`src/rtl/camera_sensor_emulator_if.sv`:
```
// Parallel sensor-style video bus between the emulator and a capture block.
// Source-synchronous stream: no ready/backpressure; the consumer must accept every cycle where line_valid=1.
interface camera_sensor_emulator_if;
    logic        en;
    logic [1:0]  pattern;
    logic        frame_valid;
    logic        line_valid;
    logic [9:0]  data_out;
    logic [15:0] frame_count;
    logic        frame_end;
    logic [2:0]  dbg_state;

    modport master (
        input  en, pattern,
        output frame_valid, line_valid, data_out, frame_count, frame_end, dbg_state
    );

    modport slave (
        output en, pattern,
        input  frame_valid, line_valid, data_out, frame_count, frame_end, dbg_state
    );
endinterface

```
`src/rtl/camera_sensor_emulator.sv`:
```
// MT9V034-style parallel output generator: frame/line timing with blanking and selectable test patterns.
// All bus outputs are registered from the next-state values, so DATA stays aligned with LINE_VALID.
module camera_sensor_emulator #(
    parameter int H  = 752,
    parameter int V  = 480,
    parameter int HB = 94,
    parameter int P1 = 2,
    parameter int P2 = 2,
    parameter int VB = 45
) (
    input  logic                            clk,
    input  logic                            rst,
    camera_sensor_emulator_if.master        bus
);
    localparam int CW    = (H > 1) ? $clog2(H) : 1;
    localparam int LW    = (V > 1) ? $clog2(V) : 1;
    localparam int MAX_A = (HB > P1) ? HB : P1;
    localparam int MAX_B = (P2 > VB) ? P2 : VB;
    localparam int MAXB  = (MAX_A > MAX_B) ? MAX_A : MAX_B;
    localparam int BW    = $clog2(MAXB + 1);

    localparam logic [CW-1:0] COL_LAST  = CW'(H - 1);
    localparam logic [LW-1:0] LINE_LAST = LW'(V - 1);
    localparam logic [BW-1:0] HB_LAST   = BW'(HB - 1);
    localparam logic [BW-1:0] P1_LAST   = BW'(P1 - 1);
    localparam logic [BW-1:0] P2_LAST   = BW'(P2 - 1);
    localparam logic [BW-1:0] VB_LAST   = BW'(VB - 1);

    typedef enum logic [2:0] {
        IDLE   = 3'd0,
        FSTART = 3'd1,
        ACTIVE = 3'd2,
        HBLANK = 3'd3,
        FEND   = 3'd4,
        VBLANK = 3'd5
    } state_t;

    state_t        state, state_n;
    logic [BW-1:0] blank_cnt, blank_n;
    logic [CW-1:0] col, col_n;
    logic [LW-1:0] line, line_n;
    logic [1:0]    pat, pat_n;
    logic [15:0]   fc_n;
    logic          fe_n, fv_n, lv_n;
    logic [9:0]    data_n;
    logic [9:0]    c10, l10, diag10;

    assign bus.dbg_state = state;

    always_ff @(posedge clk or posedge rst) begin
        if (rst) begin
            state           <= IDLE;
            blank_cnt       <= '0;
            col             <= '0;
            line            <= '0;
            pat             <= '0;
            bus.frame_valid <= 1'b0;
            bus.line_valid  <= 1'b0;
            bus.data_out    <= '0;
            bus.frame_count <= '0;
            bus.frame_end   <= 1'b0;
        end else begin
            state           <= state_n;
            blank_cnt       <= blank_n;
            col             <= col_n;
            line            <= line_n;
            pat             <= pat_n;
            bus.frame_valid <= fv_n;
            bus.line_valid  <= lv_n;
            bus.data_out    <= data_n;
            bus.frame_count <= fc_n;
            bus.frame_end   <= fe_n;
        end
    end

    // blank_cnt counts cycles spent in the current blanking state; each state exits on its LAST value.
    always_comb begin
        state_n = state;
        blank_n = blank_cnt;
        col_n   = col;
        line_n  = line;
        pat_n   = pat;
        fc_n    = bus.frame_count;
        fe_n    = 1'b0;
        case (state)
            IDLE: begin
                if (bus.en) begin
                    state_n = FSTART;
                    blank_n = '0;
                    pat_n   = bus.pattern;
                end
            end
            FSTART: begin
                if (blank_cnt == P1_LAST) begin
                    state_n = ACTIVE;
                    blank_n = '0;
                    col_n   = '0;
                    line_n  = '0;
                end else begin
                    blank_n = blank_cnt + BW'(1);
                end
            end
            ACTIVE: begin
                if (col == COL_LAST) begin
                    col_n   = '0;
                    blank_n = '0;
                    state_n = (line == LINE_LAST) ? FEND : HBLANK;
                end else begin
                    col_n = col + CW'(1);
                end
            end
            HBLANK: begin
                if (blank_cnt == HB_LAST) begin
                    state_n = ACTIVE;
                    blank_n = '0;
                    col_n   = '0;
                    line_n  = line + LW'(1);
                end else begin
                    blank_n = blank_cnt + BW'(1);
                end
            end
            FEND: begin
                if (blank_cnt == P2_LAST) begin
                    state_n = VBLANK;
                    blank_n = '0;
                    fe_n    = 1'b1;
                    fc_n    = bus.frame_count + 16'd1;
                end else begin
                    blank_n = blank_cnt + BW'(1);
                end
            end
            VBLANK: begin
                if (blank_cnt == VB_LAST) begin
                    blank_n = '0;
                    if (bus.en) begin
                        state_n = FSTART;
                        pat_n   = bus.pattern;
                    end else begin
                        state_n = IDLE;
                    end
                end else begin
                    blank_n = blank_cnt + BW'(1);
                end
            end
            default: begin
                state_n = IDLE;
                blank_n = '0;
            end
        endcase
    end

    // Pixel value for the coming cycle, computed from the next column/line so it lands with LINE_VALID.
    always_comb begin
        c10    = 10'(col_n);
        l10    = 10'(line_n);
        diag10 = c10 + l10 + 10'(bus.frame_count);
        fv_n   = (state_n == FSTART) || (state_n == ACTIVE) ||
                 (state_n == HBLANK) || (state_n == FEND);
        lv_n   = (state_n == ACTIVE);
        data_n = '0;
        if (lv_n) begin
            case (pat)
                2'd0:    data_n = c10;
                2'd1:    data_n = l10;
                2'd2:    data_n = (c10[3] ^ l10[3]) ? 10'h3FF : 10'h000;
                default: data_n = diag10;
            endcase
        end
    end
endmodule
```
`src/flat_wrapper.sv`:
```
// flat-port wrapper written by rule: the top's interface ports become plain ports
module camera_sensor_emulator_flat 
#(
    parameter int H  = 752,
    parameter int V  = 480,
    parameter int HB = 94,
    parameter int P1 = 2,
    parameter int P2 = 2,
    parameter int VB = 45
)
  (clk, rst, bus_en, bus_pattern, bus_frame_valid, bus_line_valid, bus_data_out, bus_frame_count, bus_frame_end, bus_dbg_state);
  camera_sensor_emulator_if bus_i ();
  input  logic clk;
  input  logic rst;
  input wire logic [$bits(bus_i.en)-1:0] bus_en;
  input wire logic [$bits(bus_i.pattern)-1:0] bus_pattern;
  output wire logic [$bits(bus_i.frame_valid)-1:0] bus_frame_valid;
  output wire logic [$bits(bus_i.line_valid)-1:0] bus_line_valid;
  output wire logic [$bits(bus_i.data_out)-1:0] bus_data_out;
  output wire logic [$bits(bus_i.frame_count)-1:0] bus_frame_count;
  output wire logic [$bits(bus_i.frame_end)-1:0] bus_frame_end;
  output wire logic [$bits(bus_i.dbg_state)-1:0] bus_dbg_state;
  assign bus_i.en = bus_en;
  assign bus_i.pattern = bus_pattern;
  assign bus_frame_valid = bus_i.frame_valid;
  assign bus_line_valid = bus_i.line_valid;
  assign bus_data_out = bus_i.data_out;
  assign bus_frame_count = bus_i.frame_count;
  assign bus_frame_end = bus_i.frame_end;
  assign bus_dbg_state = bus_i.dbg_state;
  camera_sensor_emulator #(.H(H), .V(V), .HB(HB), .P1(P1), .P2(P2), .VB(VB)) u_core (.clk(clk), .rst(rst), .bus(bus_i));
endmodule
```
`config.mk`:
```
export PLATFORM = asap7
export DESIGN_NAME = camera_sensor_emulator_flat
export DESIGN_NICKNAME = d
export VERILOG_FILES = /design/src/rtl/camera_sensor_emulator_if.sv /design/src/rtl/camera_sensor_emulator.sv /design/src/flat_wrapper.sv
export SDC_FILE = /design/constraint.sdc
export NUM_CORES = 1
export LEC_CHECK = 0
export ABC_AREA = 1
export BUFFER_PORTS_ARGS = -buffer_cell BUFx2_ASAP7_75t_R
export CAP_MARGIN = 20
export CELL_PAD_IN_SITES_DETAIL_PLACEMENT = 1
export CELL_PAD_IN_SITES_GLOBAL_PLACEMENT = 2
export CORE_MARGIN = 1
export CORE_UTILIZATION = 43
export CORNER = BC
export DETAILED_ROUTE_END_ITERATION = 7
export PLACE_DENSITY = 0.83
export REMOVE_ABC_BUFFERS = 1
export SYNTH_ARGS = -nofsm -noshare
export SYNTH_HDL_FRONTEND = slang
export SYNTH_SLANG_ARGS = --single-unit
```
`constraint.sdc`:
```
# times in ps, capacitances in fF
create_clock -name clk -period 1005 [get_ports clk]
set_input_delay 50.25 -clock clk [delete_from_list [all_inputs] [get_ports clk]]
set_output_delay 50.25 -clock clk [all_outputs]
set_load 1 [all_outputs]
```
Yosys cells after proc, flatten, opt, wreduce, memory -nomap -nowiden --
Index checks and enable logic that the tools add are counted.
Cells by class: bitwise logic cells 1, equality and inequality tests 19, add/subtract/negate cells 6, reductions and logical operators 10, multiplexer cells 30
Operators by type and width (number):
- case mux 10 bit (3 select lines) | 2
- 2-to-1 mux 10 bit | 5
- 2-to-1 mux 7 bit | 5
- case mux 7 bit (5 select lines) | 1
- 2-to-1 mux 3 bit | 7
- 2-to-1 mux 9 bit | 2
- case mux 3 bit (6 select lines) | 1
- case mux 9 bit (2 select lines) | 1
- adder 16 x 1 -> 16 bit, second input constant | 1
- equality test 3 x 2 -> 1 bit, second input constant | 4
- adder 10 x 1 -> 10 bit, second input constant | 1
- adder 10 bit | 1
- adder 10 x 9 -> 10 bit | 1
- equality test 10 bit, second input constant | 1
- adder 9 x 1 -> 9 bit, second input constant | 1
- equality test 3 bit, second input constant | 3
- equality test 9 bit, second input constant | 1
- adder 7 x 1 -> 7 bit, second input constant | 1
- equality test 7 x 1 -> 1 bit, second input constant | 1
- equality test 7 x 6 -> 1 bit, second input constant | 1
- equality test 7 bit, second input constant | 1
- equality test 3 x 1 -> 1 bit, second input constant | 2
- AND reduction 2 bit | 3
- 2-to-1 mux 2 bit | 2
- other kinds (12) | 17
Storage, ports and cells: word-level logic and storage cells 76, bits in registers 60, output and inout port bits 32, bits of input ports 5

Logic depth before layout (Yosys ltp) --
Gate-level depths: netlist (run 1).
word-level depth 8, depth in mapped cells 23, depth with buffers taken out 23

Worst setup path before layout (run 1) --
OpenSTA, ideal clock, no wires.
path type register to register, from register u_core.blank_cnt[0], to register u_core.bus.data_out[8] (netlist name), buffers on the path 0, data arrival time 385.4 ps, required time 989.6 ps, path slack 604.2 ps, library setup time 15.4 ps, stages on the path, launching flop included 24, cells stage by stage DFFASRHQNx1 -> INVx2 -> AND2x4 -> NAND3x1 -> INVx2 -> NAND2x1 -> INVx2 -> NOR2x1 -> OAI21x1 -> INVx1 -> FAx1 -> INVx1 -> NAND2x1 -> FAx1 -> INVx1 -> FAx1 -> AO21x1 -> NAND2x1 -> NAND2x1 -> AOI21x1 -> OAI21x1 -> NAND2x1 -> NOR2x1 -> AOI21x1
Between the ends: longest elaborated chain between the ends 7, elaborated cells on any way between the ends 21, those cells by class add/sub (2); eq/ne (4); mux (14); bitwise (1)
RTL lines:
- from (decl) | line camera_sensor_emulator.sv:39 | logic [BW-1:0] blank_cnt, blank_n;
- from (signal assigned) | line camera_sensor_emulator.sv:64 | blank_cnt <= blank_n;
- equality test 7 bit / equality test 7 x 1 -> 1 bit (equally long branches) | line camera_sensor_emulator.sv:113, camera_sensor_emulator.sv:94
- 2-to-1 mux 9 bit, on equally long branches | line camera_sensor_emulator.sv:113, camera_sensor_emulator.sv:94
- case mux 9 bit (2 select lines) (*) | line camera_sensor_emulator.sv:85 | case (state)
- named net u_core.line_n[1] | line camera_sensor_emulator.sv:41 | logic [LW-1:0] line, line_n;
- adder 10 x 9 -> 10 bit (*) | line camera_sensor_emulator.sv:156 | diag10 = c10 + l10 + 10'(bus.frame_count);
- adder 10 bit (*) | line camera_sensor_emulator.sv:156
- case mux 10 bit (3 select lines) (*) | line camera_sensor_emulator.sv:162 | case (pat)
- 2-to-1 mux 10 bit (*) | line camera_sensor_emulator.sv:161 | if (lv_n) begin
- named net u_core.data_n[8] | line camera_sensor_emulator.sv:45 | logic [9:0] data_n;
Mark *: on every way through the listed nets, which the timed path passes. The rest lies on a longest branch. A chain may end at the register's enable or synchronous reset.

Final worst setup path (run 1) --
from register u_core.state[0] (netlist: u_core.bus.dbg_state[0]), to register u_core.bus.data_out[8] (netlist name)
Between the ends: longest elaborated chain between the ends 6, elaborated cells on any way between the ends 22, those cells by class add/sub (2); eq/ne (6); mux (12); bitwise (1); reduce/logical (1)
RTL lines:
- from (decl) | line camera_sensor_emulator.sv:38 | state_t state, state_n;
- from (signal assigned) | line camera_sensor_emulator.sv:63 | state <= state_n;
- equality test 3 x 2 -> 1 bit / equality test 3 x 1 -> 1 bit (equally long branches) | line camera_sensor_emulator.sv:85
- case mux 10 bit (3 select lines) (*) | line camera_sensor_emulator.sv:85
- named net u_core.c10[1] | line camera_sensor_emulator.sv:46 | logic [9:0] c10, l10, diag10;
- adder 10 x 9 -> 10 bit (*) | line camera_sensor_emulator.sv:156
- adder 10 bit (*) | line camera_sensor_emulator.sv:156
- case mux 10 bit (3 select lines) (*) | line camera_sensor_emulator.sv:162
- 2-to-1 mux 10 bit (*) | line camera_sensor_emulator.sv:161
- named net u_core.data_n[8] | line camera_sensor_emulator.sv:45
Marks and branches as above.

==> results of run 1 <==
[cell type report]
type                            count  area [sq um]
Clock buffer                       12          1.50
Clock inverter                      4         0.350
Fill cell                         979          67.0
Inverter                          104          4.74
Multi-Input combinational cell    289          31.9
Sequential cell                    60          22.7
Tap cell                           86          2.51
Tie cell                           60          2.62
Timing Repair Buffer               37          2.71
[worst max-delay path by stage]
stage / endpoint / slack [ps] / depth (start not counted)
detailed placement: u_core.bus.data_out[8] / 563 / 20
CTS: u_core.bus.data_out[8] / 558 / 20
global route: u_core.bus.data_out[8] / 538 / 20
finish: u_core.bus.data_out[8] / 558 / 20
floorplan: u_core.bus.data_out[8] / 595 / 20
global placement: u_core.bus.data_out[8] / 573 / 20
[power by group]
part	switching [mW]	leakage, nW	internal (mW)
clock network	0.0377	1.48	0.0395
registers	0	6.29	0.0532
logic	0.00408	30.4	0.000383
total	0.0417	38.1	0.0930
[placed cells by master, fill, tap and decap left out, types with 5 or more instances in the layout]
master / netlist / layout
INVx1: 93 / 93
DFFASRHQNx1: 60 / 60
TIEHIx1: 1 / 60
NAND2x1: 48 / 48
NOR2x1: 36 / 36
BUFx2: 2 / 36
AOI21x1: 31 / 31
AND3x1: 22 / 22
OAI21x1: 21 / 21
AND2x2: 20 / 20
OA21x2: 18 / 18
XOR2x2: 15 / 15
AO21x1: 14 / 14
FAx1: 11 / 11
INVx2: 9 / 9
BUFx4: 0 / 9
OR2x2: 7 / 7
NAND3x1: 6 / 6
AOI22x1: 5 / 5
XNOR2x2: 5 / 5
[logic make-up after synthesis]
logic type | after synthesis
AOI/OAI and AO/OA | 96
xor gates and xnor gates | 20
adders and majority gates | 12
buffers and inverters | 107
DFF | 60
other | 1
and+or+nand+nor | 161
[layer usage]
| layer | GRT usage [%] | vias to the layer above | part of all wire [%] |
|---|---|---|---|
| M1 | - | 1563 | - |
| M2 | 18.3 | 2391 | 40 |
| M3 | 17.2 | 143 | 51 |
| M4 | 1.93 | 38 | 5.4 |
| M5 | 2.96 | 0 | 2.9 |
| M6 | 0 | 0 | 0 |
| M7 | 0 | - | 0 |
[state kept, by name, indices dropped and copies added, names as in the netlist]
register                flops
u_core.bus.frame_count     16
u_core.bus.data_out        10
u_core.col                 10
u_core.line                 9
u_core.blank_cnt            7
u_core.bus.dbg_state        3
u_core.pat                  2
u_core.bus.frame_end        1
u_core.bus.frame_valid      1
u_core.bus.line_valid       1
[worst register-to-register path: cells and delay by family, from the launching register on]
family | cells | stage delay (ps)
buffers and inverters | 4 | 59
DFF | 1 | 57
adders and majority gates | 3 | 81
AOI/OAI and AO/OA | 6 | 101
and+or+nand+nor | 7 | 134
[metrics by stage]
stage / setup slack [ps] / hold WS, ps / power (mW) / utilization [%] / area [sq um]
floorplan: 595 / 37.2 / 0.0583 / - / 62.0
global route: 538 / 12.1 / 0.139 / 50.8 / 69.1
global placement: 573 / 38.4 / 0.0591 / 49.4 / 67.2
CTS: 558 / 14.1 / 0.136 / 50.8 / 69.1
finish: 558 / 15.2 / 0.135 / 50.8 / 69.1
detailed placement: 563 / 39.2 / 0.0592 / 49.4 / 67.2
==> metrics.txt, run 1 <==
synth warn=1; drt pass-1 iters=2; CTS tree=built; Leak Pwr=38.1 nW; worst path arrival time=479 ps; delay-heaviest family, CP=simple AND/OR/NAND/NOR gates; slew at the pin closest to its max-slew limit=166 ps; area fraction in compound gates after synthesis=18.5%; # diodes=0; Clk Latency, worst-skew pair=47 ps; Sum Neg Setup Slack=0 ps; Die X=13.8 um; asr flop ratio synth=100%; RSZ-0062 raised after global routing=no; port buffer count=36; Required @ worst endpoint=1037 ps; CTS Buffer Depth=2; slowest stage delay, CP=57 ps; number of nets with antenna violations after routing=0; Critical path origin=u_core.bus.dbg_state[0]; largest family of logic cells by synthesized area=simple AND/OR/NAND/NOR gates; Synth area leaders=DFFASRHQNx1 38%, NAND2x1 7.0%, INVx1 6.8%, AOI21x1 6.1%, NOR2x1 5.3%; H-tree lvl count=3; register area share after synthesis=38.1%; Core Box Area=136 sq um; Crit path top cell by count=NAND2x1; GPL Wtd Cong=0.554; worst hold path type=in -> reg; Worst Hold Launch=bus_pattern[0]; cts bufs inserted=9; max_cap viols=0; crit path cell chain=INVx3, AND3x1, OAI21x1, NAND2x2, INVx2, OAI21x1, FAx1, INVx1, NAND2x1, FAx1, INVx1, FAx1, AO21x1, NAND2x1, NAND2x1, AOI21x1, OAI21x1, NAND2x1, NOR2x1, AOI21x1; crit end category=flop; P per Cell Area=1950 mW/mm^2; die area=190 sq um; fin crit share=44.4%; Vias=4,135; Initial Util=43.9%; endpoints failing hold=0; Routed WL=1.22 mm; CP max FO=9; Die H=13.8 um; # DRC=0; cell row count=43; nets=577; synthesized area per cell=0.131 sq um; FF-to-FF Start=u_core.bus.dbg_state[0]; first-pass GRT wire length=1.99 mm; # hold bufs at CTS=0; largest net degree at the start of global routing=61; Reg clk slew, reported paths=17 ps; Final min period=447 ps; synth unique cells=35; CTS root buf=BUFx4; M2 Wirelength=494 um; WHS Path Cells=2; placed cell count=636; Worst Path Buf+Inv=4; M4 WL=66 um; post-synthesis simple-gate area fraction=25.5%; dominant synthesized flop cell=DFFASRHQNx1; Max Slew Vio Count=0; gate count after technology mapping=457; Max-slew headroom=48.2%; critical path class=reg -> reg; R2R Setup Slk=558 ps; boundary pin count=37; setup repair bufs after CTS=0; M3 WL=627 um; startpoint type of the worst setup path=flop; GRT overflow=0; adder-cell share of the synthesized area=3.98%; Resized Gates After CTS=0; Hold Path Sink=u_core.pat[0]; most frequent cells after synthesis=93 x INVx1, 60 x DFFASRHQNx1, 48 x NAND2x1, 36 x NOR2x1, 31 x AOI21x1; CTS sink cnt=60; Slowest-stage cell, CP=DFFASRHQNx1; Post-Syn Area=59.7 sq um; vias in the first global route=4,029; count leader, synth=INVx1; Synth-to-Final Area Change=15.7%; Starting DRT DRC Count=73; share of layout cells above drive strength 1=24.2%; skew final=3.01 ps; post-synth top area share=38.1%; Synth Register Bits=60; vias per cell=6.34; Reg-to-Reg End=u_core.bus.data_out[8]; final setup vio count=0; VDD IR max=0.000855 V; cell taking the most area after synthesis=DFFASRHQNx1; status=completed; highest clock rate=2240 MHz; non-filler cells, final=652; Wirelength per Cell=1.88 um; DP HPWL=975 um; Worst R2R Path Depth=20; Total GRT Usage=8.29%; XOR/XNOR Fraction of Synth Area=5.37%
No activity file was read; power rests on OpenSTA's default activity.
==> inputs of run 2 (changes only) <==
- CORE_UTILIZATION: 43 -> 40
- PLACE_DENSITY: 0.83 -> 0.78
- clock period: 1005 -> 435 ps (I/O delays scaled with it)
==> run 2 against run 1 <==
Effect of this change:
- final area is 1.4% higher
- sequential share of layout area is 0.45 points lower
- first-iteration DRC count is 21% higher
- core utilization is 2.3 points lower
- count of clock-buffer cells in the layout is 3 higher
- fmax is 7.7% higher
- power is 110% higher
- non-clock buffer count is 11 higher
- worst hold slack worse by 5.4 ps
- clock skew is 0.23 ps lower
- setup slack worse by 540 ps
- clock power is 100% higher
==> metrics.txt, run 2 (same netlist as run 1, synthesis figures left out) <==
GPL Wtd Cong=0.539 (-2.7%); Crit path top cell by count=INVx1; Clk Latency, worst-skew pair=46 ps (about the same); final setup vio count=0 (unchanged); highest clock rate=2410 MHz (+7.7%); final worst slack=20.3 ps (-538 ps); H-tree lvl count=3 (unchanged); filler cell count in the final layout=1,012 (+3.4%); M2 Wirelength=479 um (-3.0%); Required @ worst endpoint=467 ps (-571 ps); Max-slew headroom=52.1% (+3.9 points); vias in the first global route=4,137 (+2.7%); Worst Path Buf+Inv=6 (+2); slowest stage delay, CP=52 ps (-5 ps); leading cell type in the layout, fill and taps excluded=INVx1; status=completed; largest net degree at the start of global routing=61 (unchanged); Wirelength per Cell=1.84 um (-2.2%); startpoint type of the worst setup path=flop; post-route core utilization=48.5% (-2.3 points); # DRC=0 (unchanged); RSZ-0062 raised after global routing=no; most frequent cells in the layout=93 x INVx1, 60 x DFFASRHQNx1, 60 x TIEHIx1; first-pass GRT wire length=1.98 mm (-0.30%); critical path class=reg -> reg; VDD IR max=0.00147 V (+72%); delay-heaviest family, CP=simple AND/OR/NAND/NOR gates; Fin Hold WS=9.80 ps (-5.42 ps); Synth-to-Final Area Change=17.3%; largest reg by FF count=u_core.bus.frame_count; Max Slew Vio Count=0 (unchanged); Die H=14.2 um (+3.1%); Core Box Area=144 sq um (+6.1%); DP Worst Slack=10.8 ps (-552 ps); worst hold path type=in -> reg; CTS Buffer Depth=2 (unchanged); skew final=2.78 ps (-0.229 ps); M3 WL=640 um (+2.1%); worst path arrival time=446 ps (-32 ps); die area=202 sq um (+6.4%); Slowest-stage cell, CP=DFFASRHQNx1; crit path cell chain=INVx2, OR3x1, INVx1, NAND2x2, INVx2, NOR2x1, OAI21x1, INVx1, FAx1, INVx1, NAND2x1, FAx1, INVx1, FAx1, AO21x1, NAND2x1, AOI211x1, OAI21x1, NAND2x1, NOR2x1, AOI21x1; CTS sink cnt=60 (unchanged); Starting DRT DRC Count=88 (+21%); Vias=4,104 (-0.75%); Total GRT Usage=7.96% (-0.33 points); DP HPWL=985 um (+1.0%); Routed WL=1.22 mm (-0.25%); cell row count=44 (+2.3%); vias per cell=6.17 (-2.7%); Leak Pwr=39.1 nW (+2.6%); max reg flops=16 (unchanged); number of nets with antenna violations after routing=0 (unchanged); Final min period=415 ps (-31.8 ps); # diodes=0 (unchanged); CTS tree=built; share of layout cells above drive strength 1=26.3% (+2.1 points); max_cap viols=0 (unchanged); Reg clk slew, reported paths=15 ps (-2 ps); CTS root buf=BUFx4; crit end category=flop; P per Cell Area=4130 mW/mm^2 (+110%); CP max FO=5 (-4); nets=588 (+1.9%); Sum Neg Setup Slack=0 ps (unchanged); fin crit share=95.3% (+51 points); cts bufs inserted=9 (unchanged); drt pass-1 iters=4 (+2); slew at the pin closest to its max-slew limit=153 ps (-12.4 ps); Largest regs=u_core.bus.frame_count: 16 flops, u_core.bus.data_out: 10 flops, u_core.col: 10 flops; boundary pin count=37 (unchanged); Die X=14.2 um (+3.1%); endpoints failing hold=0 (unchanged); port buffer count=36 (unchanged); Initial Util=41.4% (-2.5 points); GRT overflow=0 (unchanged); Tot Pwr=0.289 mW (+110%); M4 WL=64 um (-3.0%)
[run 2: cell count changes in the layout (fill, tap and decap cells not counted), sizes merged]
cell | previous run | this run
BUF | 49 | 63
INV | 108 | 105
[run 2: final cells by class]
type                    instances  area (sq um)  area share [%]
repair buffers                 48          3.62            5.16
tie cells                      60          2.62            3.75
clock inverters                 1        0.0729           0.104
inverters                     104          4.74            6.77
well taps                      88          2.57            3.66
flip-flops and latches         60          22.7            32.5
clock buffers                  15          1.52            2.17
multi-input cells             289          32.1            45.9
[run 2: per-layer routing]
metal  part of all wire, %  track usage, %
M2                      39            17.6
M3                      52            16.8
M4                     5.2            1.64
M5                     3.0            2.66
M6                       0               0
M7                       0               0
[run 2: path summary, 6_finish.rpt]
path                                           start  cells after the start                   endpoint  slack, ps
setup / recovery             u_core.bus.dbg_state[2]                     21     u_core.bus.data_out[8]         20
hold / removal                                bus_en                      3        u_core.blank_cnt[1]         10
setup reg to reg             u_core.bus.dbg_state[2]                     21     u_core.bus.data_out[8]         20
hold reg to reg            u_core.bus.frame_count[3]                      1  u_core.bus.frame_count[3]         40
max in group asynchronous                        rst                      3     u_core.bus.data_out[6]        382
min in group asynchronous                        rst                      3       u_core.bus.frame_end         13
[run 2: metrics by stage]
stage | area [sq um] | instances
after floorplan | 62.0 | 513
after global placement | 67.5 | 641
after detailed placement | 67.5 | 641
after CTS | 69.4 | 661
after global routing | 70.0 | 665
final | 70.0 | 665
[run 2: tightest hold or removal path, cell delays in order]
cell and delay [ps]:
BUFx2 11, OA21x2 21, AOI211x1 13
[run 2: timing repair]
item | CTS | global route
endpoints found under the setup margin | 0 | 2
endpoints found under the hold margin | 2 | 0
gates resized for setup | 0 | 4
setup buffers | 0 | 4
hold buffers | 4 | 0
[run 2: where the power goes]
part / switching (mW) / internal, mW / total [mW] / leakage (nW)
logic: 0.00954 / 0.00148 / 0.0110 / 31.6
clock network: 0.0747 / 0.0803 / 0.155 / 1.18
registers: 0 / 0.123 / 0.123 / 6.29
==> inputs of run 3 (changes only) <==
- RECOVER_POWER: default -> 25
==> run 3 against run 2 <==
Effect of this change:
- final area about the same
- global-route usage did not move
- wire length unchanged
- power about the same
- fmax is the same
- critical endpoint unchanged
==> metrics.txt, run 3 (same netlist as run 1, synthesis figures left out) <==
slowest stage delay, CP=52 ps (about the same); most frequent cells in the layout=93 x INVx1, 60 x DFFASRHQNx1, 60 x TIEHIx1; critical path class=reg -> reg; Leak Pwr=39.1 nW (about the same); M3 WL=640 um (unchanged); FF-to-FF Start=u_core.bus.dbg_state[2]; boundary pin count=37 (unchanged); Reg clk slew, reported paths=15 ps (about the same); Reg area=22.7 sq um (unchanged); status=completed; Starting DRT DRC Count=88 (unchanged); R2R Setup Slk=20 ps (about the same); CTS tree=built; Tot Pwr=0.289 mW (about the same); Sum Neg Setup Slack=0 ps (unchanged); GPL Wtd Cong=0.539 (unchanged); slew at the pin closest to its max-slew limit=210 ps (+57.1 ps); # DRC=0 (unchanged); fin crit share=95.3% (unchanged); area occupied by multi-input gates=32.1 sq um (unchanged); cell row count=44 (unchanged); endpoints failing hold=0 (unchanged); leading cell type in the layout, fill and taps excluded=INVx1; worst hold path type=in -> reg; Largest regs=u_core.bus.frame_count: 16 flops, u_core.bus.data_out: 10 flops, u_core.col: 10 flops; WHS Path Cells=3 (unchanged); Total GRT Usage=7.96% (unchanged); worst path arrival time=446 ps (about the same); drt pass-1 iters=4 (unchanged); Initial Util=41.4% (unchanged); Synth-to-Final Area Change=17.3% (about the same); die area=202 sq um (unchanged); CTS sink cnt=60 (unchanged); final setup vio count=0 (unchanged); GRT overflow=0 (unchanged); Clk Latency, worst-skew pair=46 ps (about the same); Wirelength per Cell=1.84 um (unchanged); largest reg by FF count=u_core.bus.frame_count; DP HPWL=985 um (unchanged); Core Box Area=144 sq um (unchanged); largest net degree at the start of global routing=61 (unchanged); Die H=14.2 um (unchanged); Fin Hold WS=9.80 ps (unchanged); Final min period=415 ps (unchanged); Slowest-stage cell, CP=DFFASRHQNx1; max reg flops=16 (unchanged); startpoint type of the worst setup path=flop; Max-slew headroom=34.3% (-18 points); skew final=2.78 ps (unchanged); crit path cell chain=INVx2, OR3x1, INVx1, NAND2x2, INVx2, NOR2x1, OAI21x1, INVx1, FAx1, INVx1, NAND2x1, FAx1, INVx1, FAx1, AO21x1, NAND2x1, AOI211x1, OAI21x1, NAND2x1, NOR2x1, AOI21x1; H-tree lvl count=3 (unchanged); first-pass GRT wire length=1.98 mm (unchanged); port buffer count=36 (unchanged); Crit path top cell by count=INVx1; vias per cell=6.17 (unchanged); M4 WL=64 um (unchanged); CTS root buf=BUFx4; Routed WL=1.22 mm (unchanged); vias in the first global route=4,137 (unchanged); M2 Wirelength=479 um (unchanged); Die X=14.2 um (unchanged); P per Cell Area=4130 mW/mm^2 (about the same); highest clock rate=2410 MHz (unchanged); filler cell count in the final layout=1,013 (+0.099%); VDD IR max=0.00147 V (about the same); share of layout cells above drive strength 1=26.3% (unchanged); Critical path origin=u_core.bus.dbg_state[2]; max_cap viols=0 (unchanged); Vias=4,104 (unchanged); Worst Setup EP=u_core.bus.data_out[8]; Max Slew Vio Count=0 (unchanged); nets=588 (unchanged); cts bufs inserted=9 (unchanged); Reg-to-Reg End=u_core.bus.data_out[8]; Required @ worst endpoint=467 ps (about the same); CTS Buffer Depth=2 (unchanged); Worst R2R Path Depth=21 (unchanged); number of nets with antenna violations after routing=0 (unchanged); RSZ-0062 raised after global routing=no; # diodes=0 (unchanged); crit end category=flop; CP max FO=5 (unchanged)
-- run 3: timing repair --
action,CTS,global route
setup buffers,0,4
gates resized for setup,0,4
endpoints found under the hold margin,2,0
setup endpoints to repair,0,2
hold buffers,4,0
-- run 3: per-layer routing --
layer / GRT usage [%] / share of wire [%] / vias up
M5: 2.66 / 3.0 / 0
M7: 0 / 0 / -
M6: 0 / 0 / 0
M3: 16.8 / 52 / 148
M4: 1.64 / 5.2 / 37
M2: 17.6 / 39 / 2335
M1: - / - / 1584
-- run 3: where the power goes --
part	total [mW]	switching, mW	leakage, nW	internal, mW
registers	0.123	0	6.29	0.123
logic	0.0110	0.00953	31.6	0.00140
clock network	0.155	0.0747	1.18	0.0803
-- run 3: worst min path at each step --
stage,start,endpoint
floorplan,bus_pattern[0],u_core.pat[0]
global placement,bus_pattern[1],u_core.pat[1]
detailed placement,bus_pattern[1],u_core.pat[1]
CTS,bus_en,u_core.blank_cnt[1]
global route,bus_en,u_core.blank_cnt[1]
finish,bus_en,u_core.blank_cnt[1]
-- run 3: area by class of cell --
cell class                      instances  area share (%)
Multi-Input combinational cell        289            45.9
Timing Repair Buffer                   48            5.14
Inverter                              104            6.77
Tap cell                               88            3.67
Clock inverter                          1           0.104
Sequential cell                        60            32.5
Tie cell                               60            3.75
Clock buffer                           15            2.17
-- run 3: worst max-delay path, delay by kind of cell (launching register included) --
family	cells	cell delay (ps)
compound gates	5	66
fa+ha+maj	3	85
buf+inv	6	86
flops	1	52
simple gates	7	106
-- run 3: stage by stage --
stage	area (sq um)	worst slack, ps	std cells	utilization, %
global route	70.0	2.37	665	48.5
finish	70.0	20.3	665	48.5
detailed placement	67.5	10.8	641	46.8
floorplan	62.0	25.1	513	-
CTS	69.4	6.01	661	48.1
global placement	67.5	19.5	641	46.8
